### src/rtl/enable_ctrl_pkg.sv
// Shared types and width helpers for the enable_ctrl button-to-enable path.
package enable_ctrl_pkg;

  typedef enum logic {
    IDLE = 1'b0,
    RUN  = 1'b1
  } state_e;

  // Counter width for values 0..n-1, never narrower than one bit.
  function automatic int cnt_w(input int n);
    return (n <= 1) ? 1 : $clog2(n);
  endfunction

endpackage

### src/rtl/button_debouncer.sv
// Synchronizes a raw button, debounces it and flags each debounced press.
module button_debouncer
  import enable_ctrl_pkg::*;
#(
  parameter int DEBOUNCE_CYCLES = 4
) (
  input  logic clk,
  input  logic reset,
  input  logic btn_in,
  output logic btn_stable,
  output logic press_pulse
);

  localparam int CW = cnt_w(DEBOUNCE_CYCLES + 1);
  localparam logic [CW-1:0] CNT_LAST = CW'(DEBOUNCE_CYCLES - 1);

  logic          sync1_q, sync1_d;
  logic          sync2_q, sync2_d;
  logic          btn_stable_q, btn_stable_d;
  logic          stable_q, stable_d;
  logic [CW-1:0] cnt_q, cnt_d;

  always_comb begin
    sync1_d      = btn_in;
    sync2_d      = sync1_q;
    stable_d     = btn_stable_q;
    btn_stable_d = btn_stable_q;
    cnt_d        = cnt_q;
    if (sync2_q == btn_stable_q) begin
      cnt_d = '0;
    end else if (cnt_q == CNT_LAST) begin
      // Disagreement lasted long enough: accept the new level.
      btn_stable_d = ~btn_stable_q;
      cnt_d        = '0;
    end else begin
      cnt_d = cnt_q + CW'(1);
    end
  end

  always_ff @(posedge clk) begin
    if (reset) begin
      sync1_q      <= 1'b0;
      sync2_q      <= 1'b0;
      btn_stable_q <= 1'b0;
      stable_q     <= 1'b0;
      cnt_q        <= '0;
    end else begin
      sync1_q      <= sync1_d;
      sync2_q      <= sync2_d;
      btn_stable_q <= btn_stable_d;
      stable_q     <= stable_d;
      cnt_q        <= cnt_d;
    end
  end

  assign btn_stable  = btn_stable_q;
  assign press_pulse = btn_stable_q & ~stable_q;

endmodule

### src/rtl/enable_ctrl.sv
// Button to counter-enable control: debounce, hold/toggle run FSM, prescaler.
module enable_ctrl
  import enable_ctrl_pkg::*;
#(
  parameter int DEBOUNCE_CYCLES = 4,
  parameter int PRESCALE        = 1
) (
  input  logic clk,
  input  logic reset,
  input  logic btn_in,
  input  logic mode,
  output logic enable,
  output logic running,
  output logic press_pulse
);

  localparam int PW = cnt_w(PRESCALE);
  localparam logic [PW-1:0] PRE_LAST = PW'(PRESCALE - 1);

  logic          btn_stable;
  state_e        state_q, state_d;
  logic [PW-1:0] pre_cnt_q, pre_cnt_d;

  button_debouncer #(
    .DEBOUNCE_CYCLES(DEBOUNCE_CYCLES)
  ) u_debouncer (
    .clk        (clk),
    .reset      (reset),
    .btn_in     (btn_in),
    .btn_stable (btn_stable),
    .press_pulse(press_pulse)
  );

  always_comb begin
    state_d   = state_q;
    pre_cnt_d = '0;
    if (!mode) begin
      state_d = btn_stable ? RUN : IDLE;
    end else if (press_pulse) begin
      state_d = (state_q == RUN) ? IDLE : RUN;
    end
    // Count only while staying in RUN so every entry starts from zero.
    if (state_q == RUN && state_d == RUN) begin
      pre_cnt_d = (pre_cnt_q == PRE_LAST) ? '0 : pre_cnt_q + PW'(1);
    end
  end

  always_ff @(posedge clk) begin
    if (reset) begin
      state_q   <= IDLE;
      pre_cnt_q <= '0;
    end else begin
      state_q   <= state_d;
      pre_cnt_q <= pre_cnt_d;
    end
  end

  assign running = (state_q == RUN);
  assign enable  = (state_q == RUN) && (pre_cnt_q == PRE_LAST);

endmodule

### config.mk
export PLATFORM = ihp-sg13g2
export DESIGN_NAME = enable_ctrl
export DESIGN_NICKNAME = d
export VERILOG_FILES = /design/src/rtl/enable_ctrl_pkg.sv /design/src/rtl/button_debouncer.sv /design/src/rtl/enable_ctrl.sv
export SDC_FILE = /design/constraint.sdc
export NUM_CORES = 1
export LEC_CHECK = 0
export ABC_AREA = 1
export BUFFER_PORTS_ARGS = -buffer_cell sg13g2_buf_4
export CORE_AREA = 18 18 81 84
export DETAILED_ROUTE_END_ITERATION = 12
export DIE_AREA = 0 0 99 102
export PLACE_DENSITY = 0.36
export SLEW_MARGIN = 20
export SYNTH_ARGS = -nofsm -noshare
export SYNTH_HDL_FRONTEND = slang
export SYNTH_SLANG_ARGS = --single-unit
### constraint.sdc
create_clock -name clk -period 1.4 [get_ports clk]
set_clock_uncertainty 0.2 [all_clocks]
set_input_delay 0.14 -clock clk [delete_from_list [all_inputs] [get_ports clk]]
set_output_delay 0.14 -clock clk [all_outputs]
set_load 0.03 [all_outputs]
### ihp-sg13g2_excerpts/config.mk
# Some lines of ihp-sg13g2/config.mk
# A value set with ?= is a default, which the design's own settings replace.
export DONT_USE_CELLS += \
sg13g2_lgcp_1 \
sg13g2_sighold \
sg13g2_slgcp_1 \
sg13g2_dfrbp_2
export IO_PLACER_V ?= Metal2
export IO_PLACER_H ?= Metal3
export MIN_ROUTING_LAYER    ?= Metal2
export MAX_ROUTING_LAYER    ?= Metal5
### ihp-sg13g2_excerpts/tech.lef
# Some lines of ihp-sg13g2/lef/sg13g2_tech.lef
LAYER Metal2
  TYPE ROUTING ;
  DIRECTION VERTICAL ;
  PITCH 0.48 ;
  WIDTH 0.20 ;
END Metal2
LAYER Metal3
  TYPE ROUTING ;
  DIRECTION HORIZONTAL ;
  PITCH 0.42 ;
  WIDTH 0.20 ;
END Metal3
LAYER Metal4
  TYPE ROUTING ;
  DIRECTION VERTICAL ;
  PITCH 0.48 ;
  WIDTH 0.20 ;
END Metal4
LAYER Metal5
  TYPE ROUTING ;
  DIRECTION HORIZONTAL ;
  PITCH 0.42 ;
  WIDTH 0.20 ;
END Metal5
# Some lines of ihp-sg13g2/lef/sg13g2_stdcell.lef
SITE CoreSite
  CLASS CORE ;
  SIZE 0.48 BY 3.78 ;
END CoreSite
### ihp-sg13g2_excerpts/setRC.tcl
# Some lines of ihp-sg13g2/setRC.tcl
# Resistance in kohm and capacitance in pF, per um of wire. Final timing uses extracted values instead.
set_layer_rc -layer Metal2 -resistance 2.53519E-03 -capacitance 1.69121E-04
set_layer_rc -layer Metal3 -resistance 1.54329E-03 -capacitance 1.82832E-04
set_layer_rc -layer Metal4 -resistance 6.31424E-04 -capacitance 1.66454E-04
set_layer_rc -layer Metal5 -resistance 6.84051E-04 -capacitance 8.57431E-05
set_wire_rc -signal -resistance 2.07259E-03 -capacitance 1.73072E-04
set_wire_rc -clock -resistance 2.48603E-03 -capacitance 1.44812E-04
### ihp-sg13g2_excerpts/cells.lib
/* An excerpt, not the whole library; the values are those that the flow read. Cells: for some kinds
   of gate, the type with the most total area after synthesis of the first run. Some cells of the
   worst setup path after synthesis of the first run are included. Delay tables are given for some
   arcs of that path, cut to the rows and columns near its slews and loads. Other cells, attributes
   and tables are omitted. */
/* ihp-sg13g2/lib/sg13g2_stdcell_typ_1p20V_25C.lib */
library (sg13g2_stdcell_typ_1p20V_25C) {
  delay_model : table_lookup;
  capacitive_load_unit (1,pf);
  leakage_power_unit : "1pW";
  time_unit : "1ns";
  voltage_unit : "1V";
  nom_temperature : 25;
  nom_voltage : 1.2;
  operating_conditions (sg13g2_stdcell_typ_1p20V_25C) {
    process : 1;
    temperature : 25;
    voltage : 1.2;
  }
  lu_table_template (TIMING_DELAY_7x7ds1) {
    variable_1 : input_net_transition;
    variable_2 : total_output_net_capacitance;
  }
  cell (sg13g2_dfrbpq_1) {
    area : 48.9888;
    cell_leakage_power : 510.516;
    pin (Q) {
      direction : "output";
      function : "IQ";
      timing () {
        related_pin : "CLK";
        timing_sense : non_unate;
        timing_type : rising_edge;
        cell_rise (TIMING_DELAY_7x7ds1) {
          index_1 ("0.0186, 0.0966");
          index_2 ("0.0234, 0.039, 0.0648");
          values ( \
            "0.221556, 0.264872, 0.336742", \
            "0.259702, 0.303134, 0.374646" \
          );
        }
      }
    }
    pin (CLK) {
      direction : "input";
      capacitance : 0.00276968;
    }
    pin (D) {
      direction : "input";
      capacitance : 0.00141962;
    }
    pin (RESET_B) {
      direction : "input";
      capacitance : 0.00508666;
    }
    ff (IQ,IQN) {
      clear : "RESET_B'";
      clocked_on : "CLK";
      next_state : "D";
    }
  }
  cell (sg13g2_nand2_1) {
    area : 7.2576;
    cell_leakage_power : 81.2456;
    pin (Y) {
      direction : "output";
      function : "!(A*B)";
    }
    pin (A) {
      direction : "input";
      capacitance : 0.00288593;
    }
    pin (B) {
      direction : "input";
      capacitance : 0.00297812;
    }
  }
  cell (sg13g2_nor2b_1) {
    area : 9.072;
    cell_leakage_power : 130.258;
    pin (Y) {
      direction : "output";
      function : "!(A+!B_N)";
      timing () {
        related_pin : "B_N";
        timing_sense : positive_unate;
        timing_type : combinational;
        cell_rise (TIMING_DELAY_7x7ds1) {
          index_1 ("0.0966, 0.174, 0.3294");
          index_2 ("0.0234, 0.039");
          values ( \
            "0.236985, 0.327056", \
            "0.258726, 0.348764", \
            "0.290193, 0.380441" \
          );
        }
      }
    }
    pin (A) {
      direction : "input";
      capacitance : 0.00292348;
    }
    pin (B_N) {
      direction : "input";
      capacitance : 0.00226593;
    }
  }
}
Cells and area after synthesis of the first run, for the excerpt's cell types
{ "synth_cell_usage": {"columns": ["cell", "count", "area_um2"], "rows": [
  ["dfrbpq_1", 9, 440.9],
  ["nand2_1", 7, 50.8],
  ["nor2b_1", 5, 45.4],
  ["other types (10)", 19, 156.0],
  ["all cells", 40, 693.1]
]} }

Cell delays on the worst setup path before layout of the first run
No wires, ideal clock.
{ "synth_path_start": {"path_type": "register -> output", "launch_clk_at_ns": 0.0000} }
{ "synth_arcs": {"columns": ["cell", "arc", "edge_in_out", "input_slew_ns", "load_cap_pF", "arc_delay_ns"], "rows": [
  ["dfrbpq_1", "CLK to Q", "rise to rise", 0.0000, 0.0352, 0.2453],
  ["nor2b_1", "B_N to Y", "rise to rise", 0.1505, 0.0300, 0.2902]
]} }
{ "synth_capture": {"t_arrival_ns": 0.5355, "t_required_ns": 1.0600, "setup_slack_ns": 0.5245} }

==> results.py, run 1 <==
metrics = {
    "power": {
        "vdd_drop_max_uv": 1665,
        "switching_share": 0.1357,
        "total_power_mw": 0.4672,
        "p_leak_nw": 195.4,
        "internal_power_mw": 0.4036,
        "p_switching_mw": 0.06339,
        "p_comb_frac": 0.035,
        "seq_power_share": 0.751,
        "power-per-cell-area_nw_per_um2": 517.1,
        "pwr-share-clk": 0.214,
    },
    "sta": {
        "rsz0062_at_grt": "false",
        "fin_setup_tns_ps": 0,
        "slew_viol_final": 0,
        "maxSlewHeadroom": 0.9655,
        "min_period_ps": 1155,
        "setup_viol": 0,
        "fin_ws_ps": 245.5,
        "post-route-period-util": 0.8247,
        "hold_viol": 0,
        "worst_pin_slew_ps": 86.47,
        "fmaxAchievable_mhz": 866.1,
        "drv_fanout": 0,
    },
    "detailed_routing": {
        "first_pass_iters": 4,
        "vias_per_cell": 4.067,
        "antenna_left": 0,
        "post_drt_wl_per_cell_um": 14.73,
        "first_iter_violations": 5,
        "routed.top_layer": "Metal3",
        "drc": 0,
        "num_vias": 244,
        "drt-metal2-wl_um": 503,
        "route.metal3.wl_um": 381,
        "wirelength_um": 884,
        "wl_metal4_um": 0,
    },
    "critical_path": {
        "cp_max_fo": 5,
        "end_kind": "flip-flop",
        "path_class": "input port to flip-flop",
        "rr_worst_depth": 3,
        "worstReg2RegEnd": "u_debouncer.cnt_q[1]",
        "r2r_start": "u_debouncer.btn_stable",
        "worstPathArrival_ps": 1000,
        "r2r_slack_ps": 580,
        "cp_data_required_time_ps": 1250,
        "start_kind": "input port",
    },
    "global_routing": {
        "grt_max_degree": 6,
        "grt_pass1_wl_um": 1519,
        "first_global_vias": 259,
        "overflow": 0,
        "grt_usage": 0.01512,
        "antenna_found_initial": 0,
    },
    "worst_hold_path": {
        "hold_path.class": "input port to flip-flop",
        "worstHoldStart": "mode",
        "hold_path_depth": 4,
        "hold-path-endpoint": "running",
    },
    "synth": {
        "synth_area_um2": 693.1,
        "ys_warn_count": 1,
        "syn_area_per_cell_um2": 17.33,
        "muxShareOfSynthArea": 0,
        "synth_xor_area_frac": 0.04188,
        "synth.distinct_cells": 13,
        "synth-seq-cells": 9,
        "yosys.area_share.simple": 0.2487,
        "ys_seq_area_frac": 0.6361,
        "syn_inst": 40,
        "synth_comb_area_leader": "simple AND/OR/NAND/NOR gates",
        "synth_compound_area_frac": 0.01309,
    },
    "clock_tree": {
        "clock-sinks": 9,
        "htreeDepth": 1,
        "cts_tree": "done",
        "cts.path.max_buffers": 2,
        "cts_setup_buffers": 0,
        "clk_latency_ps": 160,
        "clk_pin_slew_ps": 60,
        "cts_buffers": 3,
        "ctsHoldBuffers": 2,
        "cts_resized": 0,
        "cts_root_buf": "buf_2",
    },
    "finish": {
        "fill_cells": 290,
        "area_delta_synth_final_pct": 30.37,
        "finish.instance_area_um2": 903.6,
        "stdcell_count": 60,
        "final_cell_mix": "dfrbpq_1 (9), tiehi (9), nand2_1 (7), inv_1 (6), buf_4 (6)",
        "seq_area_um2": 440.9,
        "multi_input_area_um2": 210.5,
        "nets": 65,
        "drive_gt1_frac": 0.1667,
        "diodes": 0,
    },
    "floorplanning": {
        "die_w_um": 99,
        "die_height_um": 102,
        "io-pin-count": 7,
        "core_um2": 4010,
        "taps": 0,
        "row_count": 17,
        "initial_core_util": 0.1729,
        "dieArea_um2": 10100,
    },
    "place": {
        "placement.io_buffers": 6,
        "dpl_cell_area_um2": 838.3,
        "globalplace.congestion": 0.4699,
        "numPlacedInstances": 54,
        "post-place-ws_ps": 585.1,
        "hpwl_um": 709.8,
    },
    "run_status": {
        "run_status": "completed",
    },
    "run": {
        "cap_violations": 0,
    },
}
-- layout make-up --
class,count,area share
Clock buffer,3,0.03012
Multi-Input combinational cell,24,0.2329
Tie cell,10,0.08032
Sequential cell,9,0.4880
Inverter,5,0.03012
Timing Repair Buffer,8,0.1325
Clock inverter,1,0.006024
-- cell usage after synthesis --
master	count	area [um2]
inv_1	5	27.22
nand2_2	1	10.89
tielo	1	7.258
nand2_1	7	50.80
a21oi_1	1	9.072
nand2b_1	2	18.14
dfrbpq_1	9	440.9
nand3_1	2	18.14
nor2_1	4	29.03
xor2_1	1	14.52
nor2b_1	5	45.36
xnor2_1	1	14.52
tiehi	1	7.258
-- state kept, by name, summed over array words and instances, names as in the netlist --
register and count:
pre_cnt_q 1, running 1, u_debouncer.btn_stable 1, u_debouncer.cnt_q 3, u_debouncer.stable_q 1, u_debouncer.sync1_q 1, u_debouncer.sync2_q 1
-- how the worst max path moves through the flow --
| stage | to | cells past startpoint | from | slack, ps |
|---|---|---|---|---|
| 2_1_floorplan | enable | 1 | running | 520 |
| 6_report | u_debouncer.sync1_q | 4 | reset | 250 |
| 5_1_grt | u_debouncer.sync1_q | 4 | reset | 250 |
| 3_3_place_gp | u_debouncer.cnt_q[1] | 3 | u_debouncer.btn_stable | 600 |
| 4_1_cts | u_debouncer.sync1_q | 4 | reset | 260 |
| 3_5_place_dp | u_debouncer.cnt_q[1] | 3 | u_debouncer.btn_stable | 590 |
-- metrics by stage --
step	util	hold slack, ps
global placement	0.2091	52.84
global route	0.2253	47.85
finish	0.2253	26.95
detailed placement	0.2091	52.46
floorplan	-	-7.283
CTS	0.2253	22.35
-- cells by family after synthesis --
| family | count (synthesis) |
|---|---|
| buffers and inverters | 5 |
| flip-flops | 9 |
| XOR/XNOR | 2 |
| AND/OR/NAND/NOR | 21 |
| AO/OA/AOI/OAI | 1 |
| other | 2 |
-- metal layers --
layer,GRT usage,up-vias
Metal4,0,0
Metal3,0.02007,0
Metal1,-,155
Metal2,0.04278,89
Metal5,0,-
-- critical path: stages --
cell and delay (ps):
dlygate4sd3_1 360, buf_4 90, nor2b_1 50, dlygate4sd3_1 360
-- power groups by stage --
stage / clock, mW / sequential [mW] / combinational [mW]
3_3_place_gp: 0 / 0.357 / 0.0126
4_1_cts: 0.107 / 0.350 / 0.0160
6_report: 0.100 / 0.351 / 0.0162
2_1_floorplan: 0 / 0.356 / 0.00639
3_5_place_dp: 0 / 0.357 / 0.0125
5_1_grt: 0.119 / 0.350 / 0.0178
Note: power is estimated with default switching activity, not from simulation.
==> inputs of run 2 (changes only) <==
Settings changed: PLACE_DENSITY 0.36 to 0.37.
Clock period 1.4 ns to 0.9 ns, I/O delays scaled along.
==> run 2 against run 1 <==
The flow now finishes with violations (negative hold slack); non-clock buffer count up 4; highest routed layer unchanged; critical path depth up 1; register-to-register slack worse by 530 ps; worst setup slack worse by 220 ps.
==> results.py, run 2 (synthesis results as in run 1) <==
metrics = {
    "detailed_routing": {
        "num_vias": 263,
        "vias_per_cell": 4.109,
        "wirelength_um": 957,
        "post_drt_wl_per_cell_um": 14.95,
        "antenna_left": 0,
        "first_iter_violations": 4,
        "drc": 0,
        "first_pass_iters": 2,
    },
    "global_routing": {
        "overflow": 0,
        "grt_max_degree": 6,
        "grt_usage": 0.01710,
        "grt_pass1_wl_um": 1684,
        "antenna_found_initial": 0,
        "first_global_vias": 297,
    },
    "power": {
        "p_leak_nw": 191.6,
        "total_power_mw": 0.7305,
        "vdd_drop_max_uv": 1623,
        "power-per-cell-area_nw_per_um2": 763.9,
    },
    "critical_path": {
        "cp_top_family": "buffers and inverters",
        "critPathSlowestCell": "dlygate4sd3_1",
        "slowest_delay_ps": 360,
        "path_buf_inv": 3,
        "cp_max_fo": 5,
        "start_kind": "input port",
        "cp_data_required_time_ps": 750,
        "end_kind": "flip-flop",
        "worstPathArrival_ps": 720,
        "crit_cells": 5,
        "cp_cell_sequence": "dlygate4sd3_1 > buf_4 > inv_1 > nand2_2 > nor2_1",
        "path_class": "input port to flip-flop",
        "rr_worst_depth": 4,
    },
    "sta": {
        "setup_viol": 0,
        "worst_pin_slew_ps": 88.58,
        "slew_viol_final": 0,
        "fin_setup_tns_ps": 0,
        "fin_ws_ps": 26.62,
        "post-route-period-util": 0.9704,
        "min_period_ps": 873.4,
        "hold_viol": 1,
        "drv_fanout": 0,
        "whs_ps": -14.43,
        "maxSlewHeadroom": 0.9647,
        "rsz0062_at_grt": "true",
        "fmaxAchievable_mhz": 1145,
    },
    "floorplanning": {
        "io-pin-count": 7,
        "row_count": 17,
        "die_w_um": 99,
        "taps": 0,
        "die_height_um": 102,
        "initial_core_util": 0.1729,
        "dieArea_um2": 10100,
        "core_um2": 4010,
    },
    "finish": {
        "stdcell_count": 64,
        "utilization": 0.2385,
        "multi_input_area_um2": 217.7,
        "area_delta_synth_final_pct": 37.96,
        "diodes": 0,
        "fill_cells": 298,
        "drive_gt1_frac": 0.2500,
        "seq_area_um2": 444.5,
        "finish.instance_area_um2": 956.2,
        "top_register": "u_debouncer.cnt_q",
        "nets": 69,
        "final_common_cell": "tiehi",
        "final_cell_mix": "tiehi (9), nand2_1 (7), dfrbpq_1 (7), inv_1 (5), buf_4 (5)",
        "largest_reg_flops": 3,
    },
    "clock_tree": {
        "cts_buffers": 3,
        "ctsHoldBuffers": 2,
        "clock-sinks": 9,
        "htreeDepth": 1,
        "cts_root_buf": "buf_2",
        "clk_latency_ps": 160,
        "cts.path.max_buffers": 2,
        "clk_pin_slew_ps": 60,
        "cts_tree": "done",
    },
    "place": {
        "globalplace.congestion": 0.4706,
        "dpl_cell_area_um2": 838.3,
        "numPlacedInstances": 54,
        "hpwl_um": 718.2,
        "post-place-ws_ps": 96.52,
        "placement.io_buffers": 6,
    },
    "run_status": {
        "run_status": "complete, but fails checks",
        "failed_checks": "negative hold slack",
    },
    "run": {
        "cap_violations": 0,
    },
    "worst_hold_path": {
        "hold_path.class": "input port to flip-flop",
        "hold_path_depth": 4,
    },
}
-- run 2: worst min-delay path, delay by kind of cell --
family | cells | cell delay [ps]
simple gates | 2 | 90
compound gates | 1 | 60
buf+inv | 1 | 70
-- run 2: what timing repair did --
item / 4_1_cts / 5_1_grt
setup buffers: 1 / 3
endpoints found under the setup margin: 2 / 3
endpoints found under the hold margin: 8 / 1
gates resized for setup: 2 / 4
-- run 2: layer usage --
metal,track usage,wire [um],vias up
Metal1,-,-,162
Metal2,0.04607,582,101
Metal3,0.02453,375,0
Metal4,0,0,0
Metal5,0,0,-
-- run 2: area by class of cell --
cell class | instances | share of cell area
Clock buffer | 3 | 0.02846
Clock inverter | 1 | 0.005693
Inverter | 5 | 0.03036
Multi-Input combinational cell | 24 | 0.2277
Sequential cell | 9 | 0.4649
Tie cell | 10 | 0.07590
Timing Repair Buffer | 12 | 0.1670
-- run 2: report_power, final --
| part | switching (mW) | internal, mW | total, mW |
|---|---|---|---|
| combinational | 0.0108 | 0.0147 | 0.0255 |
| clock | 0.0890 | 0.0696 | 0.159 |
| sequential | 0.00224 | 0.544 | 0.546 |
| total | 0.102 | 0.628 | 0.730 |
-- run 2: path summary, 6_finish.rpt --
path                          start                    to  slack, ps
max                           reset  u_debouncer.cnt_q[2]         30
min                            mode               running        -10
max reg2reg  u_debouncer.btn_stable  u_debouncer.cnt_q[2]         50
min reg2reg     u_debouncer.sync1_q   u_debouncer.sync2_q         60
==> inputs of run 3 (changes only) <==
Settings changed: CTS_BUF_LIST set to sg13g2_buf_2, SETUP_SLACK_MARGIN set to 0.3.
==> run 3 against run 2 <==
The run still ends with negative hold slack unresolved; routed wire length decreased by 0.94%; cell count increased by 1.6%; combinational power decreased by 14%; global-route usage about the same; total power decreased by 0.78%; critical path type is now flip-flop to flip-flop.
==> results.py, run 3 (synthesis results as in run 1) <==
metrics = {
    "sta": {
        "rsz0062_at_grt": "true",
        "setup_viol": 0,
        "fmaxAchievable_mhz": 1176,
        "min_period_ps": 850.2,
        "maxSlewHeadroom": 0.9684,
        "whs_ps": -132.7,
        "post-route-period-util": 0.9447,
        "hold_viol": 8,
        "worst_pin_slew_ps": 79.24,
        "fin_ws_ps": 49.77,
        "drv_fanout": 0,
        "slew_viol_final": 0,
    },
    "place": {
        "placement.io_buffers": 6,
        "globalplace.congestion": 0.4684,
        "post-place-ws_ps": 124.7,
        "hpwl_um": 702.4,
    },
    "finish": {
        "area_delta_synth_final_pct": 42.41,
        "diodes": 0,
        "drive_gt1_frac": 0.3692,
        "final_common_cell": "tiehi",
        "nets": 70,
        "final_cell_mix": "tiehi (9), inv_1 (5), buf_2 (5), dfrbpq_1 (5), buf_1 (5)",
        "top_register": "u_debouncer.cnt_q",
        "largest_reg_flops": 3,
        "utilization": 0.2462,
    },
    "global_routing": {
        "antenna_found_initial": 0,
        "grt_pass1_wl_um": 1598,
        "grt_max_degree": 6,
        "first_global_vias": 282,
        "overflow": 0,
        "grt_usage": 0.01679,
    },
    "critical_path": {
        "r2r_slack_ps": 50,
        "cp_max_fo": 2,
        "path_class": "flip-flop to flip-flop",
        "cp_data_required_time_ps": 740,
        "start_kind": "flip-flop",
        "rr_worst_depth": 5,
        "end_kind": "flip-flop",
        "worstPathArrival_ps": 690,
    },
    "detailed_routing": {
        "antenna_left": 0,
        "drc": 0,
        "num_vias": 257,
        "first_pass_iters": 2,
        "wirelength_um": 948,
        "vias_per_cell": 3.954,
        "first_iter_violations": 19,
        "post_drt_wl_per_cell_um": 14.58,
    },
    "power": {
        "switching_share": 0.1364,
        "p_switching_mw": 0.09888,
        "seq_power_share": 0.755,
        "power-per-cell-area_nw_per_um2": 734.3,
        "p_comb_frac": 0.030,
        "p_leak_nw": 190.5,
        "pwr-share-clk": 0.214,
        "internal_power_mw": 0.6257,
        "vdd_drop_max_uv": 4219,
    },
    "floorplanning": {
        "taps": 0,
        "core_um2": 4010,
        "die_w_um": 99,
        "die_height_um": 102,
        "dieArea_um2": 10100,
        "row_count": 17,
        "io-pin-count": 7,
        "initial_core_util": 0.1729,
    },
    "clock_tree": {
        "cts_buffers": 3,
        "cts.path.max_buffers": 2,
        "clk_pin_slew_ps": 60,
        "clk_latency_ps": 160,
        "htreeDepth": 1,
        "cts_root_buf": "buf_2",
        "clock-sinks": 9,
        "cts_tree": "done",
    },
    "worst_hold_path": {
        "hold_path_depth": 2,
        "hold_path.class": "input port to flip-flop",
    },
    "run": {
        "cap_violations": 0,
    },
    "run_status": {
        "run_status": "complete, but fails checks",
        "failed_checks": "negative hold slack",
    },
}
==> run 3: cell types whose count changed in the layout (fill, tap and decap cells not counted), moves of 2 or more <==
cell and change:
buf_1 +2, buf_4 -2, buf_8 +2, dfrbpq_1 -2
dfrbpq_2 +2, dlygate4sd3_1 -2, nand2_1 -3, nand2_2 +3
nor2b_1 -2, nor2b_2 +2
==> run 3: power groups by stage <==
stage,sequential [mW],combinational (mW),clock [mW]
after floorplan,0.556,0.0100,0
after global placement,0.556,0.0199,0
after detailed placement,0.556,0.0197,0
after CTS,0.547,0.0201,0.167
after global routing,0.546,0.0246,0.189
final,0.548,0.0219,0.155
==> run 3: worst paths after layout <==
path / start / end
hold / removal: reset / u_debouncer.sync2_q
setup / recovery: u_debouncer.stable_q / running
hold reg to reg: u_debouncer.sync1_q / u_debouncer.sync2_q
setup reg to reg: u_debouncer.stable_q / running
==> run 3: through the flow <==
| stage | cells | area (um2) | TNS, ps | total power [mW] |
|---|---|---|---|---|
| floorplan | 48 | 769.3 | 0 | 0.5656 |
| global placement | 54 | 856.4 | 0 | 0.5760 |
| detailed placement | 54 | 856.4 | 0 | 0.5758 |
| CTS | 64 | 968.9 | 0 | 0.7340 |
| global route | 65 | 987.0 | -1.798 | 0.7594 |
| finish | 65 | 987.0 | 0 | 0.7248 |
==> run 3: final cells by class <==
class | instances | area (um2)
tie | 10 | 72.58
inverter | 5 | 29.03
multi-input combinational | 24 | 235.9
sequential | 9 | 448.2
timing repair buffer | 13 | 168.7
clock buffer | 3 | 27.22
fill | 292 | 3023
clock inverter | 1 | 5.443
==> run 3: timing repair <==
item | CTS | global route
pin swaps | 1 | 1
setup buffers | 6 | 1
setup endpoints to repair | 9 | 10
gates resized for setup | 6 | 3
hold endpoints to repair | 8 | 8
==> run 3: layer usage <==
layer / vias to the layer above / track usage / wire length [um]
Metal3: 0 / 0.02118 / 376
Metal2: 93 / 0.04890 / 572
Metal5: - / 0 / 0
Metal4: 0 / 0 / 0
Metal1: 164 / - / -
==> run 3: critical path, stage by stage, from the launching register on <==
cell and delay, ps:
dfrbpq_1 190, nand2b_1 80, buf_1 80, buf_1 70, nand2b_1 60, a21oi_1 60
